## src/rtl/rc_tdc_scan_if.sv

```systemverilog
// Control and result-stream bundle for rc_tdc_scan.
// The converter drives the master side; the consumer or sequencer drives the slave side.
interface rc_tdc_scan_if #(
    parameter int CHANNELS = 4,
    parameter int CNT_W    = 24
);
    localparam int CH_W = (CHANNELS > 1) ? $clog2(CHANNELS) : 1;

    logic                start;
    logic                continuous;
    logic [CHANNELS-1:0] chan_en;
    logic                busy;
    logic                sweep_done;

    // Result stream: a word moves on any rising clk edge with result_valid && result_ready.
    // Once result_valid is high, it and every result_* field hold until that edge.
    // result_valid never depends on result_ready.
    logic                result_valid;
    logic                result_ready;
    logic [CNT_W-1:0]    result_count;
    logic [CH_W-1:0]     result_chan;
    logic [1:0]          result_status;

    modport master (
        input  start, continuous, chan_en, result_ready,
        output busy, sweep_done, result_valid, result_count, result_chan, result_status
    );

    modport slave (
        output start, continuous, chan_en, result_ready,
        input  busy, sweep_done, result_valid, result_count, result_chan, result_status
    );
endinterface

```

## src/rtl/rc_tdc_scan.sv

```systemverilog
// Multi-channel RC time-to-digital converter: charge each enabled channel in turn, count cycles
// to threshold, enforce a discharge interval and stream one raw count per channel.
module rc_tdc_scan #(
    parameter int               CHANNELS         = 4,
    parameter int               CNT_W            = 24,
    parameter logic [CNT_W-1:0] MAX_COUNT        = {CNT_W{1'b1}},
    parameter int               DISCHARGE_CYCLES = 1024,
    parameter int               SYNC_STAGES      = 2
) (
    input  logic                 clk,
    input  logic                 reset,
    rc_tdc_scan_if.master        bus,
    input  logic [CHANNELS-1:0]  step_in,
    output logic [CHANNELS-1:0]  step_out,
    output logic [1:0]           state_dbg
);
    localparam int CH_W  = (CHANNELS > 1) ? $clog2(CHANNELS) : 1;
    localparam int DIS_W = $clog2(DISCHARGE_CYCLES + 1);
    localparam logic [DIS_W-1:0] DIS_LAST = DIS_W'(DISCHARGE_CYCLES);

    localparam logic [1:0] S_IDLE      = 2'd0;
    localparam logic [1:0] S_CHARGE    = 2'd1;
    localparam logic [1:0] S_DISCHARGE = 2'd2;
    localparam logic [1:0] S_HOLD      = 2'd3;

    localparam logic [1:0] ST_OK      = 2'b00;
    localparam logic [1:0] ST_TIMEOUT = 2'b01;
    localparam logic [1:0] ST_STUCK   = 2'b10;

    logic [1:0]          state_q;
    logic [CH_W-1:0]     ch_q;
    logic [CHANNELS-1:0] mask_q;
    logic [CNT_W-1:0]    cnt_q;
    logic [DIS_W-1:0]    dis_q;
    logic                done_q;
    logic                valid_q;
    logic [CNT_W-1:0]    res_count_q;
    logic [CH_W-1:0]     res_chan_q;
    logic [1:0]          res_status_q;

    logic [SYNC_STAGES-1:0] sync_q [CHANNELS];

    logic [CH_W:0]   first_start;
    logic [CH_W:0]   first_mask;
    logic [CH_W:0]   next_mask;
    logic            sync_sel;
    logic            consumed;
    logic [1:0]      adv_state;
    logic [CH_W-1:0] adv_ch;
    logic            adv_done;

    // Returns {found, index} of the lowest set bit of m strictly above position 'above'.
    function automatic logic [CH_W:0] lowest_set(input logic [CHANNELS-1:0] m, input int above);
        logic [CH_W:0] r;
        r = '0;
        for (int i = CHANNELS - 1; i >= 0; i--) begin
            if (m[i] && (i > above)) r = {1'b1, CH_W'(i)};
        end
        return r;
    endfunction

    // Free-running synchronisers on every pad; only the selected channel is consulted.
    always_ff @(posedge clk or posedge reset) begin
        if (reset) begin
            for (int i = 0; i < CHANNELS; i++) sync_q[i] <= '0;
        end else begin
            for (int i = 0; i < CHANNELS; i++)
                sync_q[i] <= {sync_q[i][SYNC_STAGES-2:0], step_in[i]};
        end
    end

    always_comb begin
        first_start = lowest_set(bus.chan_en, -1);
        first_mask  = lowest_set(mask_q, -1);
        next_mask   = lowest_set(mask_q, int'(ch_q));
        sync_sel    = 1'b0;
        for (int i = 0; i < CHANNELS; i++) begin
            if (int'(ch_q) == i) sync_sel = sync_q[i][SYNC_STAGES-1];
        end
        // A result transferring on this edge counts as consumed, so the next charge can begin.
        consumed = !valid_q || bus.result_ready;
    end

    // Where the sweep goes once the current channel is finished and its result is taken.
    always_comb begin
        adv_state = S_IDLE;
        adv_ch    = ch_q;
        adv_done  = 1'b0;
        if (next_mask[CH_W]) begin
            adv_state = S_CHARGE;
            adv_ch    = next_mask[CH_W-1:0];
        end else begin
            adv_done = 1'b1;
            if (bus.continuous) begin
                adv_state = S_CHARGE;
                adv_ch    = first_mask[CH_W-1:0];
            end
        end
    end

    always_ff @(posedge clk or posedge reset) begin
        if (reset) begin
            state_q      <= S_IDLE;
            ch_q         <= '0;
            mask_q       <= '0;
            cnt_q        <= '0;
            dis_q        <= '0;
            done_q       <= 1'b0;
            valid_q      <= 1'b0;
            res_count_q  <= '0;
            res_chan_q   <= '0;
            res_status_q <= ST_OK;
        end else begin
            done_q <= 1'b0;
            if (valid_q && bus.result_ready) valid_q <= 1'b0;

            case (state_q)
                S_IDLE: begin
                    // done_q marks the final busy cycle of a sweep; a start there is ignored.
                    if (bus.start && !done_q && first_start[CH_W]) begin
                        mask_q  <= bus.chan_en;
                        ch_q    <= first_start[CH_W-1:0];
                        cnt_q   <= '0;
                        state_q <= S_CHARGE;
                    end
                end

                S_CHARGE: begin
                    if (sync_sel || (cnt_q == MAX_COUNT)) begin
                        res_count_q  <= cnt_q;
                        res_chan_q   <= ch_q;
                        res_status_q <= !sync_sel ? ST_TIMEOUT :
                                        (cnt_q == '0) ? ST_STUCK : ST_OK;
                        valid_q      <= 1'b1;
                        dis_q        <= '0;
                        state_q      <= S_DISCHARGE;
                    end else begin
                        cnt_q <= cnt_q + CNT_W'(1);
                    end
                end

                S_DISCHARGE: begin
                    if (dis_q == DIS_LAST) begin
                        if (consumed) begin
                            state_q <= adv_state;
                            ch_q    <= adv_ch;
                            cnt_q   <= '0;
                            done_q  <= adv_done;
                        end else begin
                            state_q <= S_HOLD;
                        end
                    end else begin
                        dis_q <= dis_q + DIS_W'(1);
                    end
                end

                default: begin
                    if (consumed) begin
                        state_q <= adv_state;
                        ch_q    <= adv_ch;
                        cnt_q   <= '0;
                        done_q  <= adv_done;
                    end
                end
            endcase
        end
    end

    // Decoded from registers, so an asynchronous reset releases the pads at once.
    always_comb begin
        step_out = '0;
        for (int i = 0; i < CHANNELS; i++) begin
            step_out[i] = (state_q == S_CHARGE) && (int'(ch_q) == i);
        end
    end

    assign bus.busy          = (state_q != S_IDLE) || done_q;
    assign bus.sweep_done    = done_q;
    assign bus.result_valid  = valid_q;
    assign bus.result_count  = res_count_q;
    assign bus.result_chan   = res_chan_q;
    assign bus.result_status = res_status_q;
    assign state_dbg         = state_q;
endmodule
```

## src/flat_wrapper.sv

```systemverilog
// flat-port wrapper written by rule: the top's interface ports become plain ports
module rc_tdc_scan_flat 
#(
    parameter int               CHANNELS         = 4,
    parameter int               CNT_W            = 24,
    parameter logic [CNT_W-1:0] MAX_COUNT        = {CNT_W{1'b1}},
    parameter int               DISCHARGE_CYCLES = 1024,
    parameter int               SYNC_STAGES      = 2
)
  (clk, reset, step_in, step_out, state_dbg, bus_start, bus_continuous, bus_chan_en, bus_result_ready, bus_busy, bus_sweep_done, bus_result_valid, bus_result_count, bus_result_chan, bus_result_status);
  rc_tdc_scan_if #(.CHANNELS(CHANNELS), .CNT_W(CNT_W)) bus_i ();
  input  logic clk;
  input  logic reset;
  input  logic [CHANNELS-1:0] step_in;
  output logic [CHANNELS-1:0] step_out;
  output logic [1:0] state_dbg;
  input wire logic [$bits(bus_i.start)-1:0] bus_start;
  input wire logic [$bits(bus_i.continuous)-1:0] bus_continuous;
  input wire logic [$bits(bus_i.chan_en)-1:0] bus_chan_en;
  input wire logic [$bits(bus_i.result_ready)-1:0] bus_result_ready;
  output wire logic [$bits(bus_i.busy)-1:0] bus_busy;
  output wire logic [$bits(bus_i.sweep_done)-1:0] bus_sweep_done;
  output wire logic [$bits(bus_i.result_valid)-1:0] bus_result_valid;
  output wire logic [$bits(bus_i.result_count)-1:0] bus_result_count;
  output wire logic [$bits(bus_i.result_chan)-1:0] bus_result_chan;
  output wire logic [$bits(bus_i.result_status)-1:0] bus_result_status;
  assign bus_i.start = bus_start;
  assign bus_i.continuous = bus_continuous;
  assign bus_i.chan_en = bus_chan_en;
  assign bus_i.result_ready = bus_result_ready;
  assign bus_busy = bus_i.busy;
  assign bus_sweep_done = bus_i.sweep_done;
  assign bus_result_valid = bus_i.result_valid;
  assign bus_result_count = bus_i.result_count;
  assign bus_result_chan = bus_i.result_chan;
  assign bus_result_status = bus_i.result_status;
  rc_tdc_scan #(.CHANNELS(CHANNELS), .CNT_W(CNT_W), .MAX_COUNT(MAX_COUNT), .DISCHARGE_CYCLES(DISCHARGE_CYCLES), .SYNC_STAGES(SYNC_STAGES)) u_core (.clk(clk), .reset(reset), .bus(bus_i), .step_in(step_in), .step_out(step_out), .state_dbg(state_dbg));
endmodule
```

## config.mk

```make
export PLATFORM = ihp-sg13g2
export DESIGN_NAME = rc_tdc_scan_flat
export DESIGN_NICKNAME = d
export VERILOG_FILES = /design/src/rtl/rc_tdc_scan_if.sv /design/src/rtl/rc_tdc_scan.sv /design/src/flat_wrapper.sv
export SDC_FILE = /design/constraint.sdc
export NUM_CORES = 1
export LEC_CHECK = 0
export BUFFER_PORTS_ARGS = -buffer_cell sg13g2_buf_2
export CELL_PAD_IN_SITES_DETAIL_PLACEMENT = 1
export CELL_PAD_IN_SITES_GLOBAL_PLACEMENT = 1
export CORE_ASPECT_RATIO = 0.8
export CORE_MARGIN = 24
export CORE_UTILIZATION = 45
export DETAILED_ROUTE_END_ITERATION = 8
export GPL_ROUTABILITY_DRIVEN = 0
export GPL_TIMING_DRIVEN = 0
export HOLD_SLACK_MARGIN = 0.02
export PLACE_DENSITY = 0.8
export SYNTH_ARGS = -nofsm -noshare
export SYNTH_HDL_FRONTEND = slang
export SYNTH_SLANG_ARGS = --single-unit
```

## constraint.sdc

```tcl
create_clock -name clk -period 4.9 [get_ports clk]
set_input_delay 0.49 -clock clk [delete_from_list [all_inputs] [get_ports clk]]
set_output_delay 0.49 -clock clk [all_outputs]
set_load 0.005 [all_outputs]
```

; Word level (Yosys, flattened, before mapping)
; Cells that the tools add are included.
[op_classes]
addsub = 2
magnitude_cmp = 3
n_eq_ne = 12
n_mux = 46
bitwise = 1
reduce_logical = 28
[ops]
columns = operator, count
row1 = $mux 24, 4
row2 = $pmux 24 s3, 1
row3 = $mux 2, 17
row4 = $add 24x1->24 const B, 1
row5 = $eq 24x24->1 const B, 1
row6 = $logic_not 24->1, 1
row7 = $mux 11, 2
row8 = $pmux 11 s2, 1
row9 = $mux 3, 7
row10 = $pmux 2 s3, 2
row11 = $add 11x1->11 const B, 1
row12 = $eq 11x11->1 const B, 1
row13 = $mux 1, 11
row14 = $logic_and 1x1->1, 10
row15 = $reduce_and 3->1, 3
row16 = $eq 2x2->1 const B, 3
row17 = $ne 2x1->1 const B, 3
row18 = $eq 2x1->1 const B, 2
row19 = $gt 2x2->1 const A, 2
row20 = $logic_not 2->1, 2
row21 = $ne 2x2->1 const B, 2
row22 = $reduce_and 2->1, 2
row23 = $reduce_and 4->1, 1
row24 = $reduce_bool 2->1, 2
row25 = other kinds (7), 10
[totals]
regBits = 81
in_bits = 13
word_cells = 106

; Logic depth before layout (Yosys ltp)
; Gate-level depths: netlist of run 1.
[depth]
word_depth = 9
mapped_depth = 10
depth_no_buf = 5

; Worst setup path before layout of run 1
; Ideal clock, no wire load.
[synth_path]
path_kind = input-to-reg
startpoint = input port bus_chan_en[3]
endpoint = register u_core.cnt_q[15]
setup_time_ns = 0.118
arrival_time_ns = 1.253
t_required_ns = 4.782
path_slack_ns = 3.529
path_stages = 6
n_path_buf = 1
cell_sequence = or4_1 and4_1 buf_1 a221oi_1 nor2b_1 mux2_1
[synth_via]
elab_chain_cells = 7
[synth_rtl]
columns = item, line_no
row1 = start: declaration, flat_wrapper.sv:19  ; input wire logic [$bits(bus_i.chan_en)-1:0] bus_chan_en;
row2 = $mux 3 (4 in a row), rc_tdc_scan.sv:57  ; if (m[i] && (i > above)) r = {1'b1, CH_W'(i)};
row3 = $logic_and 1x1->1, rc_tdc_scan.sv:120  ; if (bus.start && !done_q && first_start[CH_W]) begin
row4 = $ne 2x1->1 (no line), --
row5 = $reduce_and 3->1 (no line), --
row6 = end signal: assignment, rc_tdc_scan.sv:138  ; cnt_q <= cnt_q + CNT_W'(1);
row7 = end: declaration, rc_tdc_scan.sv:33  ; logic [CNT_W-1:0] cnt_q;
; No other way between the ends.
; A chain may end at the register's enable or synchronous reset.

; Worst setup path in the final report of run 1
[layout_path]
startpoint = register u_core.state_q[1] (netlist: u_core.state_dbg[1])
endpoint = output port step_out[1]
[layout_via]
elab_chain_cells = 2
[layout_rtl]
columns = item, line_no
row1 = start: declaration, rc_tdc_scan.sv:30  ; logic [1:0] state_q;
row2 = start signal: assignment, rc_tdc_scan.sv:145  ; state_q <= adv_state;
row3 = start signal: assignment, rc_tdc_scan.sv:159  ; state_q <= adv_state;
row4 = $eq 2x1->1, rc_tdc_scan.sv:173  ; step_out[i] = (state_q == S_CHARGE) && (int'(ch_q) == i);
row5 = $logic_and 1x1->1, rc_tdc_scan.sv:173
row6 = end: declaration, flat_wrapper.sv:15  ; output logic [CHANNELS-1:0] step_out;
; No other way between the ends.

==> metrics.txt, run 1 <==
worst-path cell chain buf_2 > buf_1 > nor2b_1 > buf_2 > buf_1 > buf_1 > buf_1 > nand2_1 > nor2_1 > buf_2; initial core utilization 46.8%; Primary FF master, synth dfrbpq_1; total power 1.62 mW; largest net degree at the start of global routing 17; max-fanout violation count 1; Rel. slew slack 83.1%; DR WL/cell 31.7 um; CP max FO 8; DP HPWL 13.1 mm; Crit path top cell by count buf_1; post-route DRC violation count 0; Worst EP arrival 1830 ps; Netlist cell types 35; Worst path max stage delay 240 ps; layout cell share with drive strength beyond 1 17.6%; die area 32300 um2; H-tree Lvls 4; final net count 567; status complete, but fails checks; RSZ-0062 raised after global routing false; FMAX 0.430 GHz; clock tree buffer depth 2; Mapped Area 7800 um2; Fin. Hold Viols 0; DR vias/cell 6.61; die span in x 195 um; CTS tree built; DR vias 3746; post-synth top area share 50.9%; Inst Count DP 535; post-synthesis average cell area 17.2 um2; NetSw 248 uW; CTS Buf Count 17; syn nets 466; min cycle time layout 2320 ps; PortBufs 49; failing checks max-fanout violations; final setup TNS 0 ps; Setup violations, final 0; Maximum Capacitance Violations 0; clock root cell buf_8; Core Box Area 16700 um2; Switching Fraction 15.3%; FF+latch count, synth 81; Layout Cells excl Fill 567; worst min path class flip-flop to flip-flop; grt total ovfl 0; Crit-path slowest cell buf_1; ant diodes 0; top cells by area, synth dfrbpq_1, mux2_1, o21ai_1, nand2_1, nor2_1; Setup Skew 8.57 ps; worst vdd ir 1.90 mV; power share of the sequential group 53.7%; tap cells 0; Comb pwr share 1.2%; CTS Hold Buffers Added 0; Internal 1.37 mW; DRT Metal2 WL 9.33 mm; delay-heaviest family, CP buffers and inverters; IO Pins 50; Synth top cells by count dfrbpq_1, o21ai_1, nand2_1, nor2_1, inv_1; Slew @ Worst Pin 424 ps; antenna violations before repair 0; most frequent cell after synthesis dfrbpq_1; worst path bufs/invs 7; starting DRC count in detailed routing 288; Mapped Cells 453; Post-CTS Setup Repair Bufs 0; PwrDens 174 nW/um2; synthesis-to-layout area growth 19.4%; critical path required time 4410 ps; CP startpoint kind flip-flop; Ys Warns 1; Tot GR Track Use 7.62%; final wirelength 18.0 mm; vias in the first global route 4073; post-CTS sizing 0; final slew viol count 0; Detailed Routing Iterations Pass 1 4; cell leakage power 467 nW; CTS sink cnt 81; Routed Antenna Nets 0; worst skew pair latency 300 ps; Crit Path Category flip-flop to primary output; Metal3 WL post-DR 8.20 mm; DR WL Metal4 438 um; first-pass GRT wire length 28.6 mm; num rows 30; Die H 166 um; Reg clk slew, reported paths 30 ps; Synth area leader dfrbpq_1; CP endpoint kind primary output; clock power share 45.2%; register area share after synthesis 50.9%; final period utilization 47.4%
## cells in the final DEF (no fill, tap or decap), types with 3 or more instances in the layout
cell type	instances
and4_1	10
a221oi_1	3
nor3_1	4
inv_1	41
nand4_1	19
buf_2	57
nor4_2	3
nand2b_1	10
a22oi_1	14
nor2_1	31
dfrbpq_1	81
o21ai_1	45
mux2_1	24
nor4_1	11
and3_1	3
nand2_1	42
nand3_1	23
buf_16	18
a21oi_1	22
buf_8	5
nor2b_1	9
a21oi_2	4
and2_1	11
a21o_1	6
buf_1	51
buf_4	8
## cell families (layout without fill, tap and decap cells)
kind of cell,Yosys count,in the layout,share of synthesized area [%]
DFF,81,81,50.9
xor gates and xnor gates,1,1,0.186
and+or+nand+nor,185,185,22.3
AOI/OAI and AO/OA,94,94,12.0
buffers and inverters,66,180,8.29
muxes,26,26,6.33
## final cells by class
cell class,instances,area [um2]
buffer,40,504
clock buffer,17,749
clock inverter,15,81.6
fill,1090,7340
inverter,26,142
multi-input combinational,306,3180
sequential,81,3970
timing repair buffer,82,684
## sequential cells by signal, indices dropped and copies added (netlist names)
name                      count
u_core.state_dbg              2
u_core.sync_q                 8
u_core.bus.result_valid       1
u_core.ch_q                   2
u_core.mask_q                 4
u_core.bus.result_count      24
u_core.dis_q                 11
u_core.bus.result_chan        2
u_core.cnt_q                 24
u_core.bus.result_status      2
u_core.bus.sweep_done         1
## final timing paths
kind | start | to | slack, ps | cells past startpoint
setup / recovery | u_core.state_dbg[1] | step_out[1] | 2580 | 10
hold / removal | u_core.sync_q[4] | u_core.sync_q[5] | 190 | 0
setup reg to reg | u_core.dis_q[0] | u_core.cnt_q[5] | 2670 | 12
hold reg to reg | u_core.sync_q[4] | u_core.sync_q[5] | 190 | 0
max in group asynchronous | reset | u_core.sync_q[2] | 3520 | 6
min in group asynchronous | reset | u_core.cnt_q[19] | 610 | 3
## per-stage QoR
step	worst slack [ps]	utilization, %	cell area (um2)	hold WS (ps)
2_1_floorplan	2800	-	7800	184
3_3_place_gp	2210	49.5	8240	186
3_5_place_dp	2610	50.9	8480	186
4_1_cts	2530	55.9	9310	195
5_1_grt	2410	55.9	9310	190
6_report	2580	55.9	9310	189
## per-layer routing
| layer | GRT usage [%] | up-vias | part of all wire [%] |
|---|---|---|---|
| Metal5 | 0 | - | 0 |
| Metal1 | - | 1878 | - |
| Metal4 | 0.0673 | 0 | 2.4 |
| Metal3 | 12.3 | 77 | 46 |
| Metal2 | 18.8 | 1791 | 52 |
## power groups by stage
| stage | Sequential, mW | Combinational, mW | Clock (mW) |
|---|---|---|---|
| 6_report | 0.869 | 0.0188 | 0.732 |
| 5_1_grt | 0.869 | 0.0208 | 0.771 |
| 4_1_cts | 0.869 | 0.0189 | 0.738 |
| 3_5_place_dp | 0.876 | 0.0187 | 0 |
| 3_3_place_gp | 0.880 | 0.0151 | 0 |
| 2_1_floorplan | 0.878 | 0.00863 | 0 |
Power figures use the tool's default switching activity.
==> run 2: changes to the inputs <==
- clock period: 4.9 -> 2.3 ns (I/O delays scaled with it)
==> metrics.txt, run 2 (same netlist as run 1, synthesis figures left out) <==
layout cell share with drive strength beyond 1 17.6%; final wirelength 18.0 mm; CTS sink cnt 81; antenna violations before repair 0; Worst path max stage delay 230 ps; Final Worst Setup Slack 150 ps; CP endpoint kind flip-flop; Metal3 WL post-DR 8.15 mm; num rows 30; Crit Path Category flip-flop to flip-flop; worst vdd ir 4.06 mV; final net count 573; CTS tree built; Setup violations, final 0; CP max FO 8; Fin. Hold Viols 0; most frequent cells in the layout dfrbpq_1, buf_2, buf_1, o21ai_1, nand2_1; DR vias/cell 6.58; Worst EP arrival 2300 ps; ant diodes 0; worst min path class input port to flip-flop; Setup Skew 12.1 ps; die area 32300 um2; status complete, but fails checks; DP HPWL 13.1 mm; Slew @ Worst Pin 409 ps; die span in x 195 um; DR WL Metal4 438 um; vias in the first global route 4079; clock tree buffer depth 2; clock root cell buf_8; min cycle time layout 2150 ps; PortBufs 49; DRT Metal2 WL 9.42 mm; final slew viol count 0; Routed Antenna Nets 0; delay-heaviest family, CP buffers and inverters; starting DRC count in detailed routing 328; worst path bufs/invs 8; tap cells 0; RSZ-0062 raised after global routing false; synthesis-to-layout area growth 20.5%; IO Pins 50; CTS Buf Count 17; DR WL/cell 31.5 um; Rel. slew slack 83.7%; Crit path top cell by count buf_1; Final Util 56.4%; cell leakage power 463 nW; worst skew pair latency 300 ps; post-route DRC violation count 0; setup slack at placement 14.9 ps; CP startpoint kind flip-flop; Layout Cells excl Fill 573; DR vias 3769; post-CTS sizing 0; Maximum Capacitance Violations 0; grt total ovfl 0; total power 3.45 mW; Crit-path slowest cell buf_1; FMAX 0.465 GHz; Die H 166 um; initial core utilization 46.8%; largest net degree at the start of global routing 17; PwrDens 367 nW/um2; Detailed Routing Iterations Pass 1 4; Core Box Area 16700 um2; commonest non-fill, non-tap cell in the layout dfrbpq_1; Tot GR Track Use 7.65%; H-tree Lvls 4; filler cell count 1087; critical path required time 2450 ps; worst-path cell chain buf_16 > buf_1 > nor4_2 > nand4_1 > buf_2 > a221oi_1 > buf_4 > buf_1 > and2_2 > buf_8 > buf_16 > buf_1 > a22oi_1; first-pass GRT wire length 28.7 mm; failing checks max-fanout violations; Inst Count DP 535; max-fanout violation count 1; final period utilization 93.5%; Reg clk slew, reported paths 30 ps
==> run 2: cell count changes in the layout (fill, tap and decap cells not counted), sizes merged <==
cell | previous run | this run
dlygate4sd3 | 0 | 4
buf | 139 | 141
==> run 2: area by class of cell <==
type	count	area [um2]	share of cell area, %
Inverter	26	142	1.51
Timing Repair Buffer	88	766	8.15
Clock buffer	17	749	7.98
Multi-Input combinational cell	306	3180	33.9
Sequential cell	81	3970	42.2
Buffer	40	504	5.37
Clock inverter	15	81.6	0.869
==> run 2: worst paths after layout <==
path | from | endpoint | slack [ps] | depth (start not counted)
max reg2reg | u_core.dis_q[0] | u_core.cnt_q[5] | 150 | 13
min | bus_chan_en[2] | u_core.mask_q[2] | 150 | 2
min reg2reg | u_core.sync_q[4] | u_core.sync_q[5] | 190 | 0
max in group asynchronous | reset | u_core.sync_q[1] | 1160 | 6
min in group asynchronous | reset | u_core.cnt_q[19] | 360 | 3
max | u_core.dis_q[0] | u_core.cnt_q[5] | 150 | 13
==> run 2: worst register-to-register path, delay by kind of cell, from the launching register on <==
family | cells | stage delay [ps]
AOI/OAI and AO/OA | 2 | 270
buffers and inverters | 8 | 1080
and+or+nand+nor | 3 | 470
DFF | 1 | 200
==> run 2: layer usage <==
metal | up-vias | track usage (%) | share of wire [%]
Metal2 | 1806 | 18.9 | 52
Metal3 | 69 | 12.3 | 45
Metal4 | 3 | 0.0673 | 2.4
Metal5 | - | 0 | 0.078
Metal1 | 1891 | - | -
==> run 2: stage by stage <==
step                cell area, um2  hold slack (ps)  TNS, ps
floorplan                     7800              184        0
global placement              8240              186    -8490
detailed placement            8480              186        0
CTS                           9380              140        0
global route                  9390              150        0
finish                        9390              148        0
==> run 2: what timing repair did <==
item,CTS,global route
setup buffers,0,2
endpoints found under the hold margin,4,0
setup endpoints to repair,0,8
hold buffers,4,0
==> run 2: power breakdown <==
group | total, mW | switching (mW) | internal (mW)
clock network | 1.55 | 0.495 | 1.06
logic | 0.0444 | 0.0290 | 0.0154
registers | 1.85 | 0.00153 | 1.85
total | 3.45 | 0.525 | 2.93
==> run 3: changes to the inputs <==
- BUFFER_PORTS_ARGS: -buffer_cell sg13g2_buf_2 -> default
- DONT_BUFFER_PORTS: default -> 1
- PLACE_DENSITY: 0.8 -> 0.76
==> metrics.txt, run 3 (same netlist as run 1, synthesis figures left out) <==
status complete, but fails checks; failing checks max-fanout violations; Metal4 usage in global routing 0%; die area 32300 um2; delay-heaviest family, CP buffers and inverters; Crit-path slowest cell buf_1; Die H 166 um; CP max FO 8; Setup Skew 12.6 ps; commonest non-fill, non-tap cell in the layout dfrbpq_1; Worst EP arrival 2250 ps; critical path required time 2460 ps; FF-to-FF Start u_core.dis_q[0]; grt total ovfl 0; Worst path max stage delay 210 ps; RSZ-0062 raised after global routing false; worst-path cell chain buf_16 > buf_1 > nor4_2 > nand4_1 > buf_4 > a221oi_1 > buf_4 > buf_1 > and2_2 > buf_8 > buf_16 > buf_2 > a22oi_1; Setup violations, final 0; Metal3 Use GR 12.8%; DR WL/cell 34.8 um; Tot GR Track Use 7.69%; antenna violations before repair 0; CP endpoint kind flip-flop; final period utilization 90.8%; PwrDens 383 nW/um2; total power 3.43 mW; layout cell share with drive strength beyond 1 10.3%; PortBufs 0; DP HPWL 13.9 mm; Metal2 usage 18.6%; Reg clk slew, reported paths 30 ps; H-tree Lvls 4; clock tree buffer depth 2; Multi-input gate area 3180 um2; post-route DRC violation count 0; CTS sink cnt 81; cell leakage power 492 nW; Hold Path Cell Cnt 1; worst vdd ir 7.22 mV; worst min path class input port to flip-flop; die span in x 195 um; starting DRC count in detailed routing 256; DR vias 3618; Maximum Capacitance Violations 0; Rel. slew slack 82.7%; largest net degree at the start of global routing 17; Core Box Area 16700 um2; tap cells 0; CP startpoint kind flip-flop; final wirelength 18.2 mm; Slew @ Worst Pin 434 ps; IO Pins 50; Crit Path Category flip-flop to flip-flop; synthesis-to-layout area growth 14.9%; worst skew pair latency 300 ps; filler cell count 1081; Crit path depth 13; CTS tree built; worst path bufs/invs 8; max-fanout violation count 1; FMAX 0.479 GHz; gr busiest metal Metal2; Detailed Routing Iterations Pass 1 4; CTS Buf Count 17; ant diodes 0; final net count 524; min cycle time layout 2090 ps; num rows 30; Worst Reg-to-Reg Cells 13; vias in the first global route 3823; DR vias/cell 6.90; Storage cell area 3970 um2; first-pass GRT wire length 28.1 mm; Fin. Hold Viols 0; initial core utilization 46.8%; most frequent cells in the layout dfrbpq_1, buf_1, o21ai_1, nand2_1, inv_1; Critical Path Start u_core.dis_q[0]; clock root cell buf_8; final slew viol count 0; hold_sp bus_chan_en[3]; Final Util 53.8%; Routed Antenna Nets 0
==> run 3: cell types whose count changed in the layout (fill, tap and decap cells not counted), sizes merged <==
cell / delta
buf: -49
==> run 3: cell type report <==
| class | instances | area share, % |
|---|---|---|
| Sequential cell | 81 | 44.3 |
| Buffer | 40 | 5.63 |
| Timing Repair Buffer | 39 | 3.69 |
| Clock buffer | 17 | 8.37 |
| Inverter | 26 | 1.58 |
| Clock inverter | 15 | 0.911 |
| Multi-Input combinational cell | 306 | 35.5 |
==> run 3: power breakdown <==
part	internal, mW	switching (mW)	total, mW
registers	1.85	0.00107	1.85
logic	0.0103	0.0265	0.0369
clock network	1.06	0.482	1.54
==> run 3: stage by stage <==
step / worst slack [ps] / setup TNS, ps / instances / instance area, um2 / hold WS [ps]
2_1_floorplan: 458 / 0 / 453 / 7800 / 184
3_3_place_gp: -84.9 / -4870 / 453 / 7800 / 184
3_5_place_dp: 11.8 / 0 / 486 / 8040 / 185
4_1_cts: 5.49 / 0 / 522 / 8930 / 47.0
5_1_grt: 51.0 / 0 / 524 / 8960 / 43.2
6_report: 212 / 0 / 524 / 8960 / 63.8
==> run 3: final timing paths <==
check	end	slack, ps
setup / recovery	u_core.cnt_q[5]	210
hold / removal	u_core.mask_q[3]	60
setup reg to reg	u_core.cnt_q[5]	210
hold reg to reg	u_core.sync_q[1]	190
max in group asynchronous	u_core.bus.result_count[18]	1260
min in group asynchronous	u_core.cnt_q[0]	380
==> run 3: worst reg2reg max path, stage delays in order, from the launching register on <==
cell	delay, ps
dfrbpq_1	200
buf_16	90
buf_1	150
nor4_2	190
nand4_1	140
buf_4	120
a221oi_1	150
buf_4	140
buf_1	210
and2_2	180
buf_8	90
buf_16	70
buf_2	150
a22oi_1	80
==> run 3: metal layers <==
metal	routed length [um]	part of all wire, %
Metal2	9290	51
Metal3	8490	47
Metal4	428	2.3
Metal5	26	0.14
==> run 3: timing repair <==
action / 4_1_cts / 5_1_grt
resized for setup: 0 / 2
setup buffers: 0 / 2
hold buffers: 4 / 0
endpoints found under the setup margin: 5 / 9
pin swaps: 1 / 1
hold endpoints to repair: 4 / 0
